This design was run with a modified .lib file in place of the original IHP SG13G2 PDK's. Gate delays, capacitances and power were changed (see the excerpt below), so these are not the results of the original IHP SG13G2. The PDK's .lef, .gds and wire RC files are unchanged.

==> config.mk <==
export PLATFORM = ihp-sg13g2
export DESIGN_NAME = uram_stream_reader_flat
export DESIGN_NICKNAME = d
export VERILOG_FILES = /design/src/rtl/uram_stream_reader_if.sv /design/src/rtl/uram_stream_reader.sv /design/src/flat_wrapper.sv
export SDC_FILE = /design/constraint.sdc
export NUM_CORES = 1
export LEC_CHECK = 0
export BUFFER_PORTS_ARGS = -buffer_cell sg13g2_buf_2
export CORE_ASPECT_RATIO = 1.1
export CORE_MARGIN = 20
export CORE_UTILIZATION = 52
export DETAILED_ROUTE_END_ITERATION = 10
export GPL_ROUTABILITY_DRIVEN = 0
export GPL_TIMING_DRIVEN = 1
export LIB_FILES = /design/modified/sg13g2_stdcell_typ_1p20V_25C.lib
export PLACE_DENSITY = 0.73
export SETUP_SLACK_MARGIN = 0.05
export SYNTH_ARGS = -nofsm -noshare
export SYNTH_HDL_FRONTEND = slang
export SYNTH_SLANG_ARGS = --single-unit
==> constraint.sdc <==
create_clock -name clk -period 1.8 [get_ports clk]
set_input_delay 0 -clock clk [delete_from_list [all_inputs] [get_ports clk]]
set_output_delay 0 -clock clk [all_outputs]
set_load 0.02 [all_outputs]
==> src/rtl/uram_stream_reader_if.sv <==
// ---------------------------------------------------------------------------
// uram_stream_reader_if
//
// Purpose: valid/ready word stream with an end-of-job marker, as produced by
// uram_stream_reader and consumed by any downstream block.
//
// Signals:
//   valid  word available (driven by master)
//   ready  consumer accepts the word this cycle (driven by slave)
//   data   DATA_WIDTH stream word (driven by master)
//   last   final word of the job, qualified by valid (driven by master)
// ---------------------------------------------------------------------------
interface uram_stream_reader_if #(
    parameter int DATA_WIDTH = 32
);
    logic                  valid;
    logic                  ready;
    logic [DATA_WIDTH-1:0] data;
    logic                  last;

    modport master (
        output valid,
        output data,
        output last,
        input  ready
    );

    modport slave (
        input  valid,
        input  data,
        input  last,
        output ready
    );
endinterface

==> src/rtl/uram_stream_reader.sv <==
// ---------------------------------------------------------------------------
// uram_stream_reader
//
// Purpose: read-side master for the dual-port URAM. Accepts a (base, length)
// job, issues one read per cycle on RAM port B while capture-FIFO credit is
// available, and replays the returned words as a valid/ready stream with a
// last flag. The RAM read path cannot stall, so issue is throttled by credit
// instead of by downstream ready.
//
// Ports:
//   clk, rst       single clock, synchronous active-high reset
//   start          job request, sampled only while idle
//   base_addr      first word address of the job
//   length         words to read (0 = empty job, done pulse only)
//   busy           job in progress
//   done           one-cycle pulse at job completion
//   rd_addr_vld    read strobe to RAM port B
//   rd_addr        read address to RAM port B
//   rd_data_vld    read data valid from RAM (RD_LATENCY after rd_addr_vld)
//   rd_data        read data from RAM
//   m              output stream (valid/ready/data/last), master side
// ---------------------------------------------------------------------------
module uram_stream_reader #(
    parameter int DATA_WIDTH = 32,
    parameter int ADDR_WIDTH = 14,
    parameter int RD_LATENCY = 3,
    parameter int FIFO_DEPTH = 8
) (
    input  logic                  clk,
    input  logic                  rst,
    input  logic                  start,
    input  logic [ADDR_WIDTH-1:0] base_addr,
    input  logic [ADDR_WIDTH:0]   length,
    output logic                  busy,
    output logic                  done,
    output logic                  rd_addr_vld,
    output logic [ADDR_WIDTH-1:0] rd_addr,
    input  logic                  rd_data_vld,
    input  logic [DATA_WIDTH-1:0] rd_data,
    uram_stream_reader_if.master  m
);

    localparam int PTR_W = $clog2(FIFO_DEPTH);
    localparam int CNT_W = PTR_W + 1;
    localparam int IGN_W = $clog2(RD_LATENCY + 1);
    localparam logic [CNT_W:0] DEPTH_U = FIFO_DEPTH[CNT_W:0];

    typedef enum logic [1:0] {
        IDLE,
        ISSUE,
        DRAIN
    } state_t;

    state_t                  state;
    logic [ADDR_WIDTH-1:0]   cur_addr;
    logic [ADDR_WIDTH:0]     remaining;
    logic [ADDR_WIDTH:0]     job_len;
    logic [ADDR_WIDTH:0]     out_cnt;
    logic [CNT_W-1:0]        inflight;
    logic [CNT_W-1:0]        fifo_count;
    logic [PTR_W-1:0]        wr_ptr;
    logic [PTR_W-1:0]        rd_ptr;
    logic [DATA_WIDTH-1:0]   mem [FIFO_DEPTH];
    logic [IGN_W-1:0]        ign_cnt;

    logic [CNT_W:0]          used;
    logic                    has_credit;
    logic                    issue;
    logic                    rd_accept;
    logic                    fifo_pop;

    // Every issued read owns a FIFO slot until its word is popped, so the
    // FIFO can never be written while full.
    assign used        = {1'b0, fifo_count} + {1'b0, inflight};
    assign has_credit  = (used < DEPTH_U);
    assign issue       = (state == ISSUE) && has_credit;
    assign rd_addr_vld = issue;
    assign rd_addr     = cur_addr;
    assign busy        = (state != IDLE);

    // The RAM valid pipeline is not reset; returns during the ignore window
    // belong to reads from before reset and are dropped.
    assign rd_accept   = rd_data_vld && (ign_cnt == '0);

    assign fifo_pop    = m.valid && m.ready;
    assign m.valid     = (fifo_count != '0);
    assign m.data      = m.valid ? mem[rd_ptr] : '0;
    assign m.last      = m.valid && (out_cnt == job_len - 1'b1);

    // Job sequencing: latch the job, walk the address, and finish once the
    // beat flagged last has been taken by the consumer.
    always_ff @(posedge clk) begin
        if (rst) begin
            state     <= IDLE;
            cur_addr  <= '0;
            remaining <= '0;
            job_len   <= '0;
            out_cnt   <= '0;
            done      <= 1'b0;
        end else begin
            done <= 1'b0;
            if (fifo_pop) begin
                out_cnt <= out_cnt + 1'b1;
            end
            case (state)
                IDLE: begin
                    if (start) begin
                        if (length == '0) begin
                            done <= 1'b1;
                        end else begin
                            cur_addr  <= base_addr;
                            remaining <= length;
                            job_len   <= length;
                            out_cnt   <= '0;
                            state     <= ISSUE;
                        end
                    end
                end
                ISSUE: begin
                    if (issue) begin
                        cur_addr  <= cur_addr + 1'b1;
                        remaining <= remaining - 1'b1;
                        if (remaining == {{ADDR_WIDTH{1'b0}}, 1'b1}) begin
                            state <= DRAIN;
                        end
                    end
                end
                DRAIN: begin
                    if (fifo_pop && m.last) begin
                        done  <= 1'b1;
                        state <= IDLE;
                    end
                end
                default: state <= IDLE;
            endcase
        end
    end

    // Credit bookkeeping, FIFO pointers and the post-reset ignore window.
    always_ff @(posedge clk) begin
        if (rst) begin
            inflight   <= '0;
            fifo_count <= '0;
            wr_ptr     <= '0;
            rd_ptr     <= '0;
            ign_cnt    <= IGN_W'(RD_LATENCY);
        end else begin
            if (ign_cnt != '0) begin
                ign_cnt <= ign_cnt - 1'b1;
            end
            case ({issue, rd_accept})
                2'b10:   inflight <= inflight + 1'b1;
                2'b01:   inflight <= inflight - 1'b1;
                default: inflight <= inflight;
            endcase
            case ({rd_accept, fifo_pop})
                2'b10:   fifo_count <= fifo_count + 1'b1;
                2'b01:   fifo_count <= fifo_count - 1'b1;
                default: fifo_count <= fifo_count;
            endcase
            if (rd_accept) begin
                wr_ptr <= wr_ptr + 1'b1;
            end
            if (fifo_pop) begin
                rd_ptr <= rd_ptr + 1'b1;
            end
        end
    end

    // FIFO storage needs no reset; m.data is gated by the entry count.
    always_ff @(posedge clk) begin
        if (!rst && rd_accept) begin
            mem[wr_ptr] <= rd_data;
        end
    end

    // A write into a full FIFO means the credit accounting is broken.
    always_ff @(posedge clk) begin
        if (!rst) begin
            assert (!(rd_accept && ({1'b0, fifo_count} == DEPTH_U)));
        end
    end

endmodule

==> src/flat_wrapper.sv <==
// flat-port wrapper written by rule: the top's interface ports become plain ports
module uram_stream_reader_flat 
#(
    parameter int DATA_WIDTH = 32,
    parameter int ADDR_WIDTH = 14,
    parameter int RD_LATENCY = 3,
    parameter int FIFO_DEPTH = 8
)
  (clk, rst, start, base_addr, length, busy, done, rd_addr_vld, rd_addr, rd_data_vld, rd_data, m_valid, m_data, m_last, m_ready);
  uram_stream_reader_if #(.DATA_WIDTH(DATA_WIDTH)) m_i ();
  input  logic clk;
  input  logic rst;
  input  logic start;
  input  logic [ADDR_WIDTH-1:0] base_addr;
  input  logic [ADDR_WIDTH:0] length;
  output logic busy;
  output logic done;
  output logic rd_addr_vld;
  output logic [ADDR_WIDTH-1:0] rd_addr;
  input  logic rd_data_vld;
  input  logic [DATA_WIDTH-1:0] rd_data;
  output wire logic [$bits(m_i.valid)-1:0] m_valid;
  output wire logic [$bits(m_i.data)-1:0] m_data;
  output wire logic [$bits(m_i.last)-1:0] m_last;
  input wire logic [$bits(m_i.ready)-1:0] m_ready;
  assign m_valid = m_i.valid;
  assign m_data = m_i.data;
  assign m_last = m_i.last;
  assign m_i.ready = m_ready;
  uram_stream_reader #(.DATA_WIDTH(DATA_WIDTH), .ADDR_WIDTH(ADDR_WIDTH), .RD_LATENCY(RD_LATENCY), .FIFO_DEPTH(FIFO_DEPTH)) u_core (.clk(clk), .rst(rst), .start(start), .base_addr(base_addr), .length(length), .busy(busy), .done(done), .rd_addr_vld(rd_addr_vld), .rd_addr(rd_addr), .rd_data_vld(rd_data_vld), .rd_data(rd_data), .m(m_i));
endmodule
==> ihp-sg13g2_excerpts/config.mk <==
# Excerpt of ihp-sg13g2/config.mk
# The design's config.mk overrides what is set with ?=.
export DONT_USE_CELLS += \
sg13g2_lgcp_1 \
sg13g2_sighold \
sg13g2_slgcp_1 \
sg13g2_dfrbp_2
export IO_PLACER_V ?= Metal2
export IO_PLACER_H ?= Metal3
export MIN_ROUTING_LAYER    ?= Metal2
export MAX_ROUTING_LAYER    ?= Metal5
==> ihp-sg13g2_excerpts/tech.lef <==
# Excerpt of ihp-sg13g2/lef/sg13g2_tech.lef
LAYER Metal1
  TYPE ROUTING ;
  DIRECTION HORIZONTAL ;
  PITCH 0.42 ;
  WIDTH 0.16 ;
END Metal1
LAYER Metal2
  TYPE ROUTING ;
  DIRECTION VERTICAL ;
  PITCH 0.48 ;
  WIDTH 0.20 ;
END Metal2
LAYER Metal3
  TYPE ROUTING ;
  DIRECTION HORIZONTAL ;
  PITCH 0.42 ;
  WIDTH 0.20 ;
END Metal3
LAYER Metal4
  TYPE ROUTING ;
  DIRECTION VERTICAL ;
  PITCH 0.48 ;
  WIDTH 0.20 ;
END Metal4
LAYER Metal5
  TYPE ROUTING ;
  DIRECTION HORIZONTAL ;
  PITCH 0.42 ;
  WIDTH 0.20 ;
END Metal5
# Excerpt of ihp-sg13g2/lef/sg13g2_stdcell.lef
SITE CoreSite
  CLASS CORE ;
  SIZE 0.48 BY 3.78 ;
END CoreSite
==> ihp-sg13g2_excerpts/setRC.tcl <==
# Excerpt of ihp-sg13g2/setRC.tcl
# Resistance in kohm and capacitance in pF, per um of wire. Final timing uses extracted values instead.
set_layer_rc -layer Metal2 -resistance 2.53519E-03 -capacitance 1.69121E-04
set_layer_rc -layer Metal3 -resistance 1.54329E-03 -capacitance 1.82832E-04
set_layer_rc -layer Metal4 -resistance 6.31424E-04 -capacitance 1.66454E-04
set_layer_rc -layer Metal5 -resistance 6.84051E-04 -capacitance 8.57431E-05
set_wire_rc -signal -resistance 2.07259E-03 -capacitance 1.73072E-04
set_wire_rc -clock -resistance 2.48603E-03 -capacitance 1.44812E-04
==> ihp-sg13g2_excerpts/modified/cells.lib <==
/* Modified .lib (not the original IHP SG13G2 values) */
/* Excerpt of the modified library that the flow read. It holds, for a selection of cell families,
   the type with the most instances after synthesis. Some cells of the worst setup path after layout
   are included. Some of that path's arcs have their delay table, with only the index points near
   the path's slews and loads. Where several tables fit an arc's edges, the slowest sets its delay;
   tables that set no delay on this path are left out. The other tables are samples, cut to their
   first index points. Everything else is left out. */
/* /design/modified/sg13g2_stdcell_typ_1p20V_25C.lib (modified) */
library (sg13g2_stdcell_typ_1p20V_25C) {
  delay_model : table_lookup;
  capacitive_load_unit (1,pf);
  leakage_power_unit : "1pW";
  time_unit : "1ns";
  voltage_unit : "1V";
  nom_voltage : 1.2;
  power_lut_template (POWER_7x7ds1) {
    variable_1 : input_transition_time;
    variable_2 : total_output_net_capacitance;
  }
  lu_table_template (TIMING_DELAY_7x7ds1) {
    variable_1 : input_net_transition;
    variable_2 : total_output_net_capacitance;
  }
  power_lut_template (passive_POWER_7x1ds1) {
    variable_1 : input_transition_time;
  }
  cell (sg13g2_a21oi_1) {
    area : 9.072;
    cell_leakage_power : 209.493;
    pin (Y) {
      direction : "output";
      function : "!((A1*A2)+B1)";
      internal_power () {
        related_pin : "B1";
        rise_power (POWER_7x7ds1) {
          index_1 ("0.0186, 0.0966");
          index_2 ("0.001, 0.0234, 0.039");
          values ( \
            "0.00176382, 0.00211574, 0.00208328", \
            "0.00171707, 0.00192001, 0.00195778" \
          );
        }
      }
    }
    pin (A1) {
      direction : "input";
      capacitance : 0.00328517;
    }
    pin (A2) {
      direction : "input";
      capacitance : 0.00332394;
    }
    pin (B1) {
      direction : "input";
      capacitance : 0.00313734;
    }
  }
  cell (sg13g2_a22oi_1) {
    area : 10.8486;
    pin (Y) {
      direction : "output";
      function : "!((A1*A2)+(B1*B2))";
      timing () {
        related_pin : "B1";
        timing_sense : negative_unate;
        timing_type : combinational;
        when : "(A1 * !A2)";
        cell_rise (TIMING_DELAY_7x7ds1) {
          index_1 ("0.0186, 0.0966, 0.174");
          index_2 ("0.001, 0.0234, 0.039");
          values ( \
            "0.0712653, 0.236606, 0.349357", \
            "0.109492, 0.281534, 0.394634", \
            "0.135566, 0.324542, 0.438555" \
          );
        }
      }
    }
    pin (A1) {
      direction : "input";
      capacitance : 0.00338293;
    }
    pin (A2) {
      direction : "input";
      capacitance : 0.0033743;
    }
    pin (B1) {
      direction : "input";
      capacitance : 0.00331128;
    }
    pin (B2) {
      direction : "input";
      capacitance : 0.00328678;
    }
  }
  cell (sg13g2_and2_1) {
    area : 9.072;
    cell_leakage_power : 123.849;
    pin (X) {
      direction : "output";
      function : "(A*B)";
    }
    pin (A) {
      direction : "input";
      capacitance : 0.0029748;
    }
    pin (B) {
      direction : "input";
      capacitance : 0.00296726;
    }
  }
  cell (sg13g2_and4_2) {
    area : 16.3296;
    pin (X) {
      direction : "output";
      function : "(A*B*C*D)";
      timing () {
        related_pin : "D";
        timing_sense : positive_unate;
        timing_type : combinational;
        cell_rise (TIMING_DELAY_7x7ds1) {
          index_1 ("0.0966, 0.174");
          index_2 ("0.001, 0.0468, 0.078");
          values ( \
            "0.259512, 0.39062, 0.453735", \
            "0.288172, 0.420336, 0.483235" \
          );
        }
      }
    }
    pin (A) {
      direction : "input";
      capacitance : 0.00277719;
    }
    pin (B) {
      direction : "input";
      capacitance : 0.00291632;
    }
    pin (C) {
      direction : "input";
      capacitance : 0.00291376;
    }
    pin (D) {
      direction : "input";
      capacitance : 0.00292161;
    }
  }
  cell (sg13g2_buf_1) {
    area : 7.2576;
    cell_leakage_power : 185.333;
    pin (X) {
      direction : "output";
      function : "A";
    }
    pin (A) {
      direction : "input";
      capacitance : 0.00178808;
    }
  }
  cell (sg13g2_buf_8) {
    area : 23.5872;
    pin (X) {
      direction : "output";
      function : "A";
      timing () {
        related_pin : "A";
        timing_sense : positive_unate;
        timing_type : combinational;
        cell_rise (TIMING_DELAY_7x7ds1) {
          index_1 ("0.0966, 0.174, 0.3294");
          index_2 ("0.001, 0.1872");
          values ( \
            "0.148949, 0.266635", \
            "0.188059, 0.308867", \
            "0.244612, 0.372516" \
          );
        }
      }
    }
    pin (A) {
      direction : "input";
      capacitance : 0.00676697;
    }
  }
  cell (sg13g2_dfrbpq_1) {
    area : 48.9888;
    cell_leakage_power : 816.826;
    pin (Q) {
      direction : "output";
      function : "IQ";
      timing () {
        related_pin : "CLK";
        timing_sense : non_unate;
        timing_type : rising_edge;
        cell_fall (TIMING_DELAY_7x7ds1) {
          index_1 ("0.0186, 0.0966, 0.174");
          index_2 ("0.001, 0.0234");
          values ( \
            "0.160456, 0.217483", \
            "0.19957, 0.256727", \
            "0.225864, 0.282991" \
          );
        }
      }
    }
    pin (CLK) {
      direction : "input";
      capacitance : 0.00310204;
      internal_power () {
        rise_power (passive_POWER_7x1ds1) {
          index_1 ("0.0186, 0.0966");
          values ( \
            "0.00883744, 0.0085284" \
          );
        }
      }
    }
    pin (D) {
      direction : "input";
      capacitance : 0.00158997;
    }
    pin (RESET_B) {
      direction : "input";
      capacitance : 0.00569706;
    }
    ff (IQ,IQN) {
      clear : "RESET_B'";
      clocked_on : "CLK";
      next_state : "D";
    }
  }
  cell (sg13g2_inv_1) {
    area : 5.4432;
    cell_leakage_power : 113.406;
    pin (Y) {
      direction : "output";
      function : "!(A)";
      timing () {
        related_pin : "A";
        timing_sense : negative_unate;
        timing_type : combinational;
        cell_rise (TIMING_DELAY_7x7ds1) {
          index_1 ("0.0186, 0.0966");
          index_2 ("0.001, 0.0234");
          values ( \
            "0.0318753, 0.13159", \
            "0.0617418, 0.197437" \
          );
        }
      }
    }
    pin (A) {
      direction : "input";
      capacitance : 0.00249468;
    }
  }
  cell (sg13g2_mux2_1) {
    area : 18.144;
    cell_leakage_power : 379.362;
    pin (X) {
      direction : "output";
      function : "(!S*A0)+(S*A1)";
      timing () {
        related_pin : "A0";
        timing_sense : positive_unate;
        timing_type : combinational;
        cell_rise (TIMING_DELAY_7x7ds1) {
          index_1 ("0.0186, 0.0966");
          index_2 ("0.001, 0.0234, 0.039");
          values ( \
            "0.116644, 0.220909, 0.286447", \
            "0.169077, 0.273834, 0.339514" \
          );
        }
      }
      internal_power () {
        related_pin : "S";
        rise_power (POWER_7x7ds1) {
          index_1 ("0.0186, 0.0966, 0.174");
          index_2 ("0.001, 0.0234, 0.039");
          values ( \
            "0.00862293, 0.0089845, 0.00901063", \
            "0.00853616, 0.00887939, 0.00893487", \
            "0.00850652, 0.00878249, 0.00884101" \
          );
        }
      }
    }
    pin (A0) {
      direction : "input";
      capacitance : 0.00269713;
    }
    pin (A1) {
      direction : "input";
      capacitance : 0.00279807;
    }
    pin (S) {
      direction : "input";
      capacitance : 0.0048988;
    }
  }
  cell (sg13g2_nand2_1) {
    area : 7.2576;
    cell_leakage_power : 86.9328;
    pin (Y) {
      direction : "output";
      function : "!(A*B)";
    }
    pin (A) {
      direction : "input";
      capacitance : 0.00259734;
    }
    pin (B) {
      direction : "input";
      capacitance : 0.00268031;
    }
  }
  cell (sg13g2_nand4_1) {
    area : 10.8864;
    pin (Y) {
      direction : "output";
      function : "!(A*B*C*D)";
      timing () {
        related_pin : "B";
        timing_sense : negative_unate;
        timing_type : combinational;
        cell_fall (TIMING_DELAY_7x7ds1) {
          index_1 ("0.174, 0.3294");
          index_2 ("0.001, 0.0234, 0.039");
          values ( \
            "0.124779, 0.336523, 0.470268", \
            "0.153541, 0.396174, 0.535502" \
          );
        }
      }
    }
    pin (A) {
      direction : "input";
      capacitance : 0.00258393;
    }
    pin (B) {
      direction : "input";
      capacitance : 0.00270931;
    }
    pin (C) {
      direction : "input";
      capacitance : 0.00272616;
    }
    pin (D) {
      direction : "input";
      capacitance : 0.00269941;
    }
  }
  cell (sg13g2_nor2_1) {
    area : 7.2576;
    cell_leakage_power : 115.264;
    pin (Y) {
      direction : "output";
      function : "!(A+B)";
    }
    pin (A) {
      direction : "input";
      capacitance : 0.00249336;
    }
    pin (B) {
      direction : "input";
      capacitance : 0.00239363;
    }
  }
  cell (sg13g2_nor4_2) {
    area : 21.7728;
    pin (Y) {
      direction : "output";
      function : "!(A+B+C+D)";
      timing () {
        related_pin : "A";
        timing_sense : negative_unate;
        timing_type : combinational;
        cell_rise (TIMING_DELAY_7x7ds1) {
          index_1 ("0.0186, 0.0966");
          index_2 ("0.001, 0.0468");
          values ( \
            "0.151237, 0.525115", \
            "0.185858, 0.560483" \
          );
        }
      }
    }
    pin (A) {
      direction : "input";
      capacitance : 0.00472228;
    }
    pin (B) {
      direction : "input";
      capacitance : 0.00468807;
    }
    pin (C) {
      direction : "input";
      capacitance : 0.00465109;
    }
    pin (D) {
      direction : "input";
      capacitance : 0.00453786;
    }
  }
  cell (sg13g2_o21ai_1) {
    area : 9.072;
    cell_leakage_power : 167.165;
    pin (Y) {
      direction : "output";
      function : "!((A1+A2)*B1)";
      timing () {
        related_pin : "A1";
        timing_sense : negative_unate;
        timing_type : combinational;
        cell_rise (TIMING_DELAY_7x7ds1) {
          index_1 ("0.0186, 0.0966");
          index_2 ("0.001, 0.0234");
          values ( \
            "0.0949149, 0.31755", \
            "0.135395, 0.363565" \
          );
        }
      }
    }
    pin (A1) {
      direction : "input";
      capacitance : 0.00401214;
    }
    pin (A2) {
      direction : "input";
      capacitance : 0.00397531;
    }
    pin (B1) {
      direction : "input";
      capacitance : 0.00381946;
    }
  }
  cell (sg13g2_or2_1) {
    area : 9.072;
    cell_leakage_power : 156.257;
    pin (X) {
      direction : "output";
      function : "(A+B)";
    }
    pin (A) {
      direction : "input";
      capacitance : 0.00291312;
    }
    pin (B) {
      direction : "input";
      capacitance : 0.0027106;
    }
  }
  cell (sg13g2_or4_2) {
    area : 16.3296;
    pin (X) {
      direction : "output";
      function : "(A+B+C+D)";
      timing () {
        related_pin : "D";
        timing_sense : positive_unate;
        timing_type : combinational;
        cell_fall (TIMING_DELAY_7x7ds1) {
          index_1 ("0.0186, 0.0966, 0.174");
          index_2 ("0.001, 0.0468");
          values ( \
            "0.194293, 0.303891", \
            "0.221216, 0.330549", \
            "0.249061, 0.358733" \
          );
        }
      }
    }
    pin (A) {
      direction : "input";
      capacitance : 0.00303015;
    }
    pin (B) {
      direction : "input";
      capacitance : 0.00294425;
    }
    pin (C) {
      direction : "input";
      capacitance : 0.00290693;
    }
    pin (D) {
      direction : "input";
      capacitance : 0.00280611;
    }
  }
  cell (sg13g2_tiehi) {
    area : 7.2576;
    cell_leakage_power : 72.002;
    pin (L_HI) {
      direction : "output";
      function : "1";
    }
  }
  cell (sg13g2_xnor2_1) {
    area : 14.5152;
    cell_leakage_power : 323.313;
    pin (Y) {
      direction : "output";
      function : "!(A^B)";
      timing () {
        related_pin : "A";
        timing_sense : non_unate;
        timing_type : combinational;
        cell_rise (TIMING_DELAY_7x7ds1) {
          index_1 ("0.0186, 0.0966, 0.174");
          index_2 ("0.001, 0.0234");
          values ( \
            "0.056028, 0.192007", \
            "0.0843959, 0.22514", \
            "0.102019, 0.253758" \
          );
        }
      }
    }
    pin (A) {
      direction : "input";
      capacitance : 0.00511583;
    }
    pin (B) {
      direction : "input";
      capacitance : 0.00463036;
    }
  }
}
(results with the modified .lib)
======== Word level (Yosys, flattened, before mapping) ========
Memory sizes are Yosys's and may differ from the RTL's. A register that Yosys moved wholly into a read port is not among the register bits.
Cells that the tools add are included.
word-level totals
  output and inout port bits .............. 51
  latch bits .............................. 0
  RAM bits ................................ 256
  flip-flop bits (word level) ............. 78
  memories ................................ 1
  logic and storage cells ................. 87
  ROM bits ................................ 0
operators by class
  equal/unequal tests ..................... 13
  shift operators ......................... 0
  reductions and logical operators ........ 19
  multipliers ............................. 0
  mux-type cells .......................... 29
  divide/modulo/power cells ............... 0
  add/sub/neg operators ................... 12
  bitwise gates (word level) .............. 1
  $lt $le $gt $ge ......................... 1
memory list
  name        words  bits a word  read ports  clocked after memory_dff  write ports  RTL line                  text
  u_core.mem  8      32           1           1                         1            uram_stream_reader.sv:63  logic [DATA_WIDTH-1:0] mem [FIFO_DEPTH];
operators with widths
  cell                                                                     count
  15-bit two-way mux                                                       7
  14-bit two-way mux                                                       3
  32-bit two-way mux                                                       1
  15-bit one-hot mux with 2 select lines                                   1
  15-bit by 1-bit subtractor with 15-bit output (second input constant)    2
  14-bit one-hot mux with 2 select lines                                   1
  4-bit one-hot mux with 2 select lines                                    2
  15-bit by 1-bit adder with 15-bit output (second input constant)         1
  15-bit by 1-bit equality test with 1-bit output (second input constant)  1
  15-bit equality test                                                     1
  15-bit zero test                                                         1
  14-bit by 1-bit adder with 14-bit output (second input constant)         1
  2-bit two-way mux                                                        5
  2-bit nonzero test                                                       5
  4-bit by 1-bit adder with 4-bit output (second input constant)           2
  4-bit by 1-bit subtractor with 4-bit output (second input constant)      2
  3-bit by 1-bit adder with 3-bit output (second input constant)           2
  2-bit by 1-bit equality test with 1-bit output (second input constant)   3
  2-bit equality test (second input constant)                              3
  1-bit logical AND                                                        6
  3-bit two-way mux                                                        2
  2-bit inequality test (second input constant)                            3
  2-bit one-hot mux with 3 select lines                                    1
  4-bit by 4-bit adder with 5-bit output                                   1
  other kinds (12)                                                         18

======== Longest topological paths before layout ========
  word-level depth ........................ 6
  depth in mapped cells ................... 10
  depth with buffers taken out ............ 7

======== Worst setup path after synthesis ========
OpenSTA, ideal clock, no wires.
  path type ............................... reg2reg
  start ................................... reg u_core.fifo_count[2]
  end ..................................... reg u_core.out_cnt[14]
  slack ................................... 0.095 ns
  required time ........................... 1.668 ns
  period minus slack after synthesis ...... 1.705 ns
  stages on the path, launching flop included .. 11
  path buffers ............................ 3
  data arrival time ....................... 1.573 ns
  cell sequence ........................... dfrbpq_1 buf_4 nor4_1 buf_4 inv_2 nand4_1 buf_4 nor4_2 nand4_1 xor2_1 nor2_1
on the way
  cells in the longest elaborated chain, start to end .. 6
ends and longest elaborated chain
  what                      RTL line                   text
  start: declaration        uram_stream_reader.sv:60   logic [CNT_W-1:0] fifo_count;
  start signal: assignment  uram_stream_reader.sv:157  2'b10: fifo_count <= fifo_count + 1'b1;
  start signal: assignment  uram_stream_reader.sv:158  2'b01: fifo_count <= fifo_count - 1'b1;
  start signal: assignment  uram_stream_reader.sv:159  default: fifo_count <= fifo_count;
  4-bit nonzero test *      uram_stream_reader.sv:86   assign m.valid = (fifo_count != '0);
  via m_valid               flat_wrapper.sv:22         output wire logic [$bits(m_i.valid)-1:0] m_valid;
  1-bit logical AND *       uram_stream_reader.sv:85   assign fifo_pop = m.valid && m.ready;
  15-bit two-way mux *      uram_stream_reader.sv:102  if (fifo_pop) begin
  15-bit two-way mux        uram_stream_reader.sv:108  if (length == '0) begin
  15-bit two-way mux        uram_stream_reader.sv:107  if (start) begin
  15-bit two-way mux *      uram_stream_reader.sv:105  case (state)
  end signal: assignment    uram_stream_reader.sv:103  out_cnt <= out_cnt + 1'b1;
  end: declaration          uram_stream_reader.sv:58   logic [ADDR_WIDTH:0] out_cnt;
The timed path passes the listed nets; every way through them passes the cells marked *.
A chain may end at the register's enable or synchronous reset.

======== Worst setup path in the final report ========
  start ................................... reg u_core.job_len[0]
  end ..................................... out m_last
on the way
  cells in the longest elaborated chain, start to end .. 3
ends and longest elaborated chain
  what                                           RTL line                   text
  start: declaration                             uram_stream_reader.sv:57   logic [ADDR_WIDTH:0] job_len;
  start signal: assignment                       uram_stream_reader.sv:113  job_len <= length;
  15-bit by 1-bit subtractor with 15-bit output  uram_stream_reader.sv:88   assign m.last = m.valid && (out_cnt == job_len - 1'b1);
  15-bit equality test                           uram_stream_reader.sv:88
  1-bit logical AND                              uram_stream_reader.sv:88
  end: declaration                               flat_wrapper.sv:24         output wire logic [$bits(m_i.last)-1:0] m_last;
Every way passes these cells.

======== Use of the excerpt's cells after synthesis ========
cells by type
  cell              count  area (µm²)
  dfrbpq_1          337    16,509.2
  mux2_1            261    4,735.6
  buf_1             99     718.5
  nand2_1           97     704.0
  a21oi_1           86     780.2
  nor2_1            60     435.5
  o21ai_1           43     390.1
  inv_1             24     130.6
  xnor2_1           21     304.8
  and2_1            16     145.2
  nand4_1           14     152.4
  or2_1             8      72.6
  nor4_2            4      87.1
  a22oi_1           4      43.4
  buf_8             3      70.8
  or4_2             1      16.3
  tiehi             1      7.3
  other types (19)  304    4,955.1
  all cells         1,383  30,258.6

======== Worst setup path after layout, arc by arc ========
With extracted wires. A load is pins plus wire; the timer also models wire resistance, so a delay can differ from the table's value at that load.
launch
  path type ............................... reg2out
  clock arrival at the launching flip-flop .. 0.5247 ns
arcs
  cell      pins    edges       wire delay to the input (ns)  slew at the input (ns)  fanout  load (pF)  arc delay (ns)  output arrival (ns)
  dfrbpq_1  CLK->Q  rise->fall  0.0000                        0.0443                  2       0.0085     0.1925          0.7172
  nor4_2    A->Y    fall->rise  0.0000                        0.0364                  3       0.0101     0.2331          0.9504
  nand4_1   B->Y    rise->fall  0.0001                        0.1935                  2       0.0101     0.2157          1.1661
  buf_2     A->X    fall->fall  0.0002                        0.1690                  2       0.0082     0.2064          1.3726
  or4_2     D->X    fall->fall  0.0000                        0.0495                  2       0.0104     0.2275          1.6001
  a22oi_1   B1->Y   fall->rise  0.0002                        0.0658                  1       0.0046     0.1213          1.7216
  and4_2    D->X    rise->rise  0.0000                        0.1226                  1       0.0212     0.3266          2.0483
  buf_8     A->X    rise->rise  0.0008                        0.1005                  1       0.0254     0.1662          2.2153
end of the path
  data arrival time ....................... 2.2158 ns
  required time ........................... 1.8000 ns
  slack ................................... -0.4158 ns

(results with the modified .lib)
==> impl_metrics.toml <==
[route]
dr_wl_metal3_um = 24010
drc = 0
drtAntennaViolNets = 0
drt-pass1-iter-count = 4
wirelength_um = 57150
wl_per_cell_um = 28.06
vias = 11840
metal4_length_um = 1319
drt-metal2-wl_um = 31830
drtIter0Drc = 674
vias_per_cell = 5.814

[floorplan]
rows = 66
dieWidth_um = 270
tap-cell-count = 0
core_area_mm2 = 0.05724
ios = 117
die_area_mm2 = 0.07911
initial_core_util_pct = 52.86
fp.dieH_um = 293

[sta]
worst_pin_slew_ns = 0.4449
fin_skew_ns = 0.01788
slew_viol_final = 0
finalHoldViolCount = 0
rsz0062_at_grt = "yes"
max_freq_ghz = 0.4513
drv_fanout = 0
fin_crit_sh_pct = 123.1
slew-limit-headroom_pct = 82.26
worst_slack_ns = -0.4158
setup_violations = 49
period_needed_ns = 2.216
tns_ns = -4.739

[worst_setup_path]
regToRegStartpoint = "u_core.job_len[0]$_SDFFE_PP0P_"
startpoint_type = "flip-flop"
critPathRequiredTime_ns = 1.80
crit_path_end_kind = "output port"
timing_worst_setup_path_type = "reg -> out"
startpoint = "u_core.job_len[0]$_SDFFE_PP0P_"
critPathMaxFanout = 3
cp.arrival_ns = 2.22

[cts]
clk_pin_slew_ns = 0.04
numCtsBuffers = 52
clockBufferDepth = 3
cts_tree = "done"
htreeDepth = 3
cts_root_buf = "buf_8"
clkLatencyLatePin_ns = 0.53
numClockSinks = 337

[outcome]
violations = "negative setup slack"
status = "finished with violations"

[finish]
area_delta_synth_final_pct = 32.64
fill_cells = 2371
layout.nets = 2098
num_antenna_cells = 0
design_area_mm2 = 0.04014
final_core_util_pct = 70.12
drive_gt1_share_pct = 19.15

[run]
drv_cap = 0

[yosys]
yosysUniqueCellTypes = 36
ys_ff_latch = 337
yosysSeqAreaShare_pct = 54.56
syn_avg_cell_area_um2 = 21.88
synthCells = 1383
netlist_area_mm2 = 0.03026
synth_warnings = 1
synthFlopType = "dfrbpq_1"

[global_route]
grt_pass1_vias = 12630
grt_max_degree = 9
grt.total_usage_pct = 9.215
grt_pass1_wl_um = 87320
antenna_found_initial = 0
grt_overflow = 0

[place]
hpwl_um = 40800
port_buffers = 116
place_area_mm2 = 0.03398

[pwr]
power_leakage_nw = 1952
ir_worst_vdd_v = 0.01698
p_per_area_mw_per_mm2 = 436.8
total_power_mw = 17.53

[worst_hold_path]
hold_class = "in -> reg"
hp-start = "length[0]"
==> final timing paths <==
kind / slack [ns] / depth (start not counted) / to
max reg2reg: -0.10 / 8 / u_core.state[1]$_SDFFE_PP0P_
min reg2reg: 0.32 / 1 / u_core.ign_cnt[0]$_SDFFE_PP1P_
min: 0.07 / 6 / u_core.done$_SDFF_PP0_
max: -0.42 / 7 / m_last
==> synthesized netlist by cell type (12+ instances only) <==
cell	n	area, µm²
o21ai_1	43	390.1
nor2b_1	17	154.2
nor2_1	60	435.5
nand2_1	97	704.0
inv_1	24	130.6
xnor2_1	21	304.8
nor4_1	21	228.6
dfrbpq_1	337	16510
xor2_1	21	304.8
buf_1	99	718.5
buf_2	47	426.4
a21oi_1	86	780.2
nand4_1	14	152.4
and2_1	16	145.2
nand3_1	17	154.2
mux2_1	261	4736
nand2b_1	45	408.2
a221oi_1	12	174.2
nor3_1	28	254.0
mux4_1	64	2439
==> final cells by class <==
type                       instances  area, µm²  area share [%]
sequential                       337      16520           41.16
multi-input combinational        867      12750           31.76
timing repair buffer             411       5857           14.59
tie                              337       2446           6.094
clock buffer                      58       2404           5.990
inverter                          26      147.0          0.3662
clock inverter                     1      18.14         0.04521
==> per-stage QoR <==
step / hold WS [ns] / instances / setup slack (ns)
after floorplan: 0.1255 / 1719 / 0.09528
after global placement: 0.2583 / 1875 / -0.1122
after detailed placement: 0.2674 / 1875 / -0.2433
after CTS: 0.03994 / 2020 / -0.3986
after global routing: 0.08502 / 2037 / -0.5646
final: 0.07111 / 2037 / -0.4158
==> cells in the final DEF, fill, tap and decap left out, types with 4 or more instances in the layout <==
master,instances
tiehi,337
dfrbpq_1,332
mux2_1,261
buf_2,126
buf_1,107
buf_8,84
nand2_1,71
buf_16,66
dlygate4sd3_1,65
mux4_1,64
nor2_1,57
a21oi_1,56
nand2b_1,45
o21ai_1,43
a21oi_2,31
nand2_2,28
inv_1,23
nor3_1,23
xnor2_1,21
xor2_1,21
buf_4,21
nand3_1,17
nor2b_1,17
and2_1,16
nand4_1,14
nor4_2,13
nor4_1,12
a221oi_1,12
or2_1,8
a21o_1,7
nor3_2,5
dfrbpq_2,5
a22oi_1,4
or3_1,4
or4_1,4
==> cell families (layout without fill, tap and decap cells) <==
logic type | Yosys count | in the layout | share of synthesized area [%]
muxes | 325 | 325 | 23.71
xor gates and xnor gates | 42 | 42 | 2.015
buffers and inverters | 178 | 496 | 4.641
DFF | 337 | 337 | 54.56
and+or+nand+nor | 346 | 346 | 10.08
AOI/OAI and AO/OA | 154 | 154 | 4.970
other | 1 | 337 | 0.02399
==> flip-flops by register name (all words and copies together), names as in the netlist, named ones only <==
name and count:
u_core.remaining 15, u_core.rd_addr 14, u_core.inflight 4, u_core.out_cnt 15
u_core.wr_ptr 3, u_core.done 1, u_core.state 2, u_core.fifo_count 4
u_core.mem 256, u_core.ign_cnt 2, u_core.job_len 15, u_core.rd_ptr 3
==> critical path: stages (launching register included) <==
cell,delay (ns)
dfrbpq_1,0.19
nor4_2,0.23
nand4_1,0.22
buf_2,0.21
or4_2,0.23
a22oi_1,0.12
and4_2,0.33
buf_8,0.17
==> metal layers <==
| layer | vias up | share of wire, % | GRT usage (%) |
|---|---|---|---|
| Metal4 | 0 | 2.3 | 0.02739 |
| Metal2 | 5425 | 56 | 23.46 |
| Metal5 | - | 0 | 0 |
| Metal1 | 6183 | - | - |
| Metal3 | 236 | 42 | 14.35 |
==> power breakdown <==
part	switching (mW)	internal [mW]
clock	2.17	3.17
combinational	1.81	1.67
sequential	0.202	8.50
==> what timing repair did <==
item                                    4_1_cts  5_1_grt
setup buffers                                22       21
endpoints found under the setup margin      184      307
pin swaps                                    32       43
hold endpoints to repair                    307        0
hold buffers                                 65        0
gates resized for setup                     210      117
No activity file was read; power rests on OpenSTA's default activity.
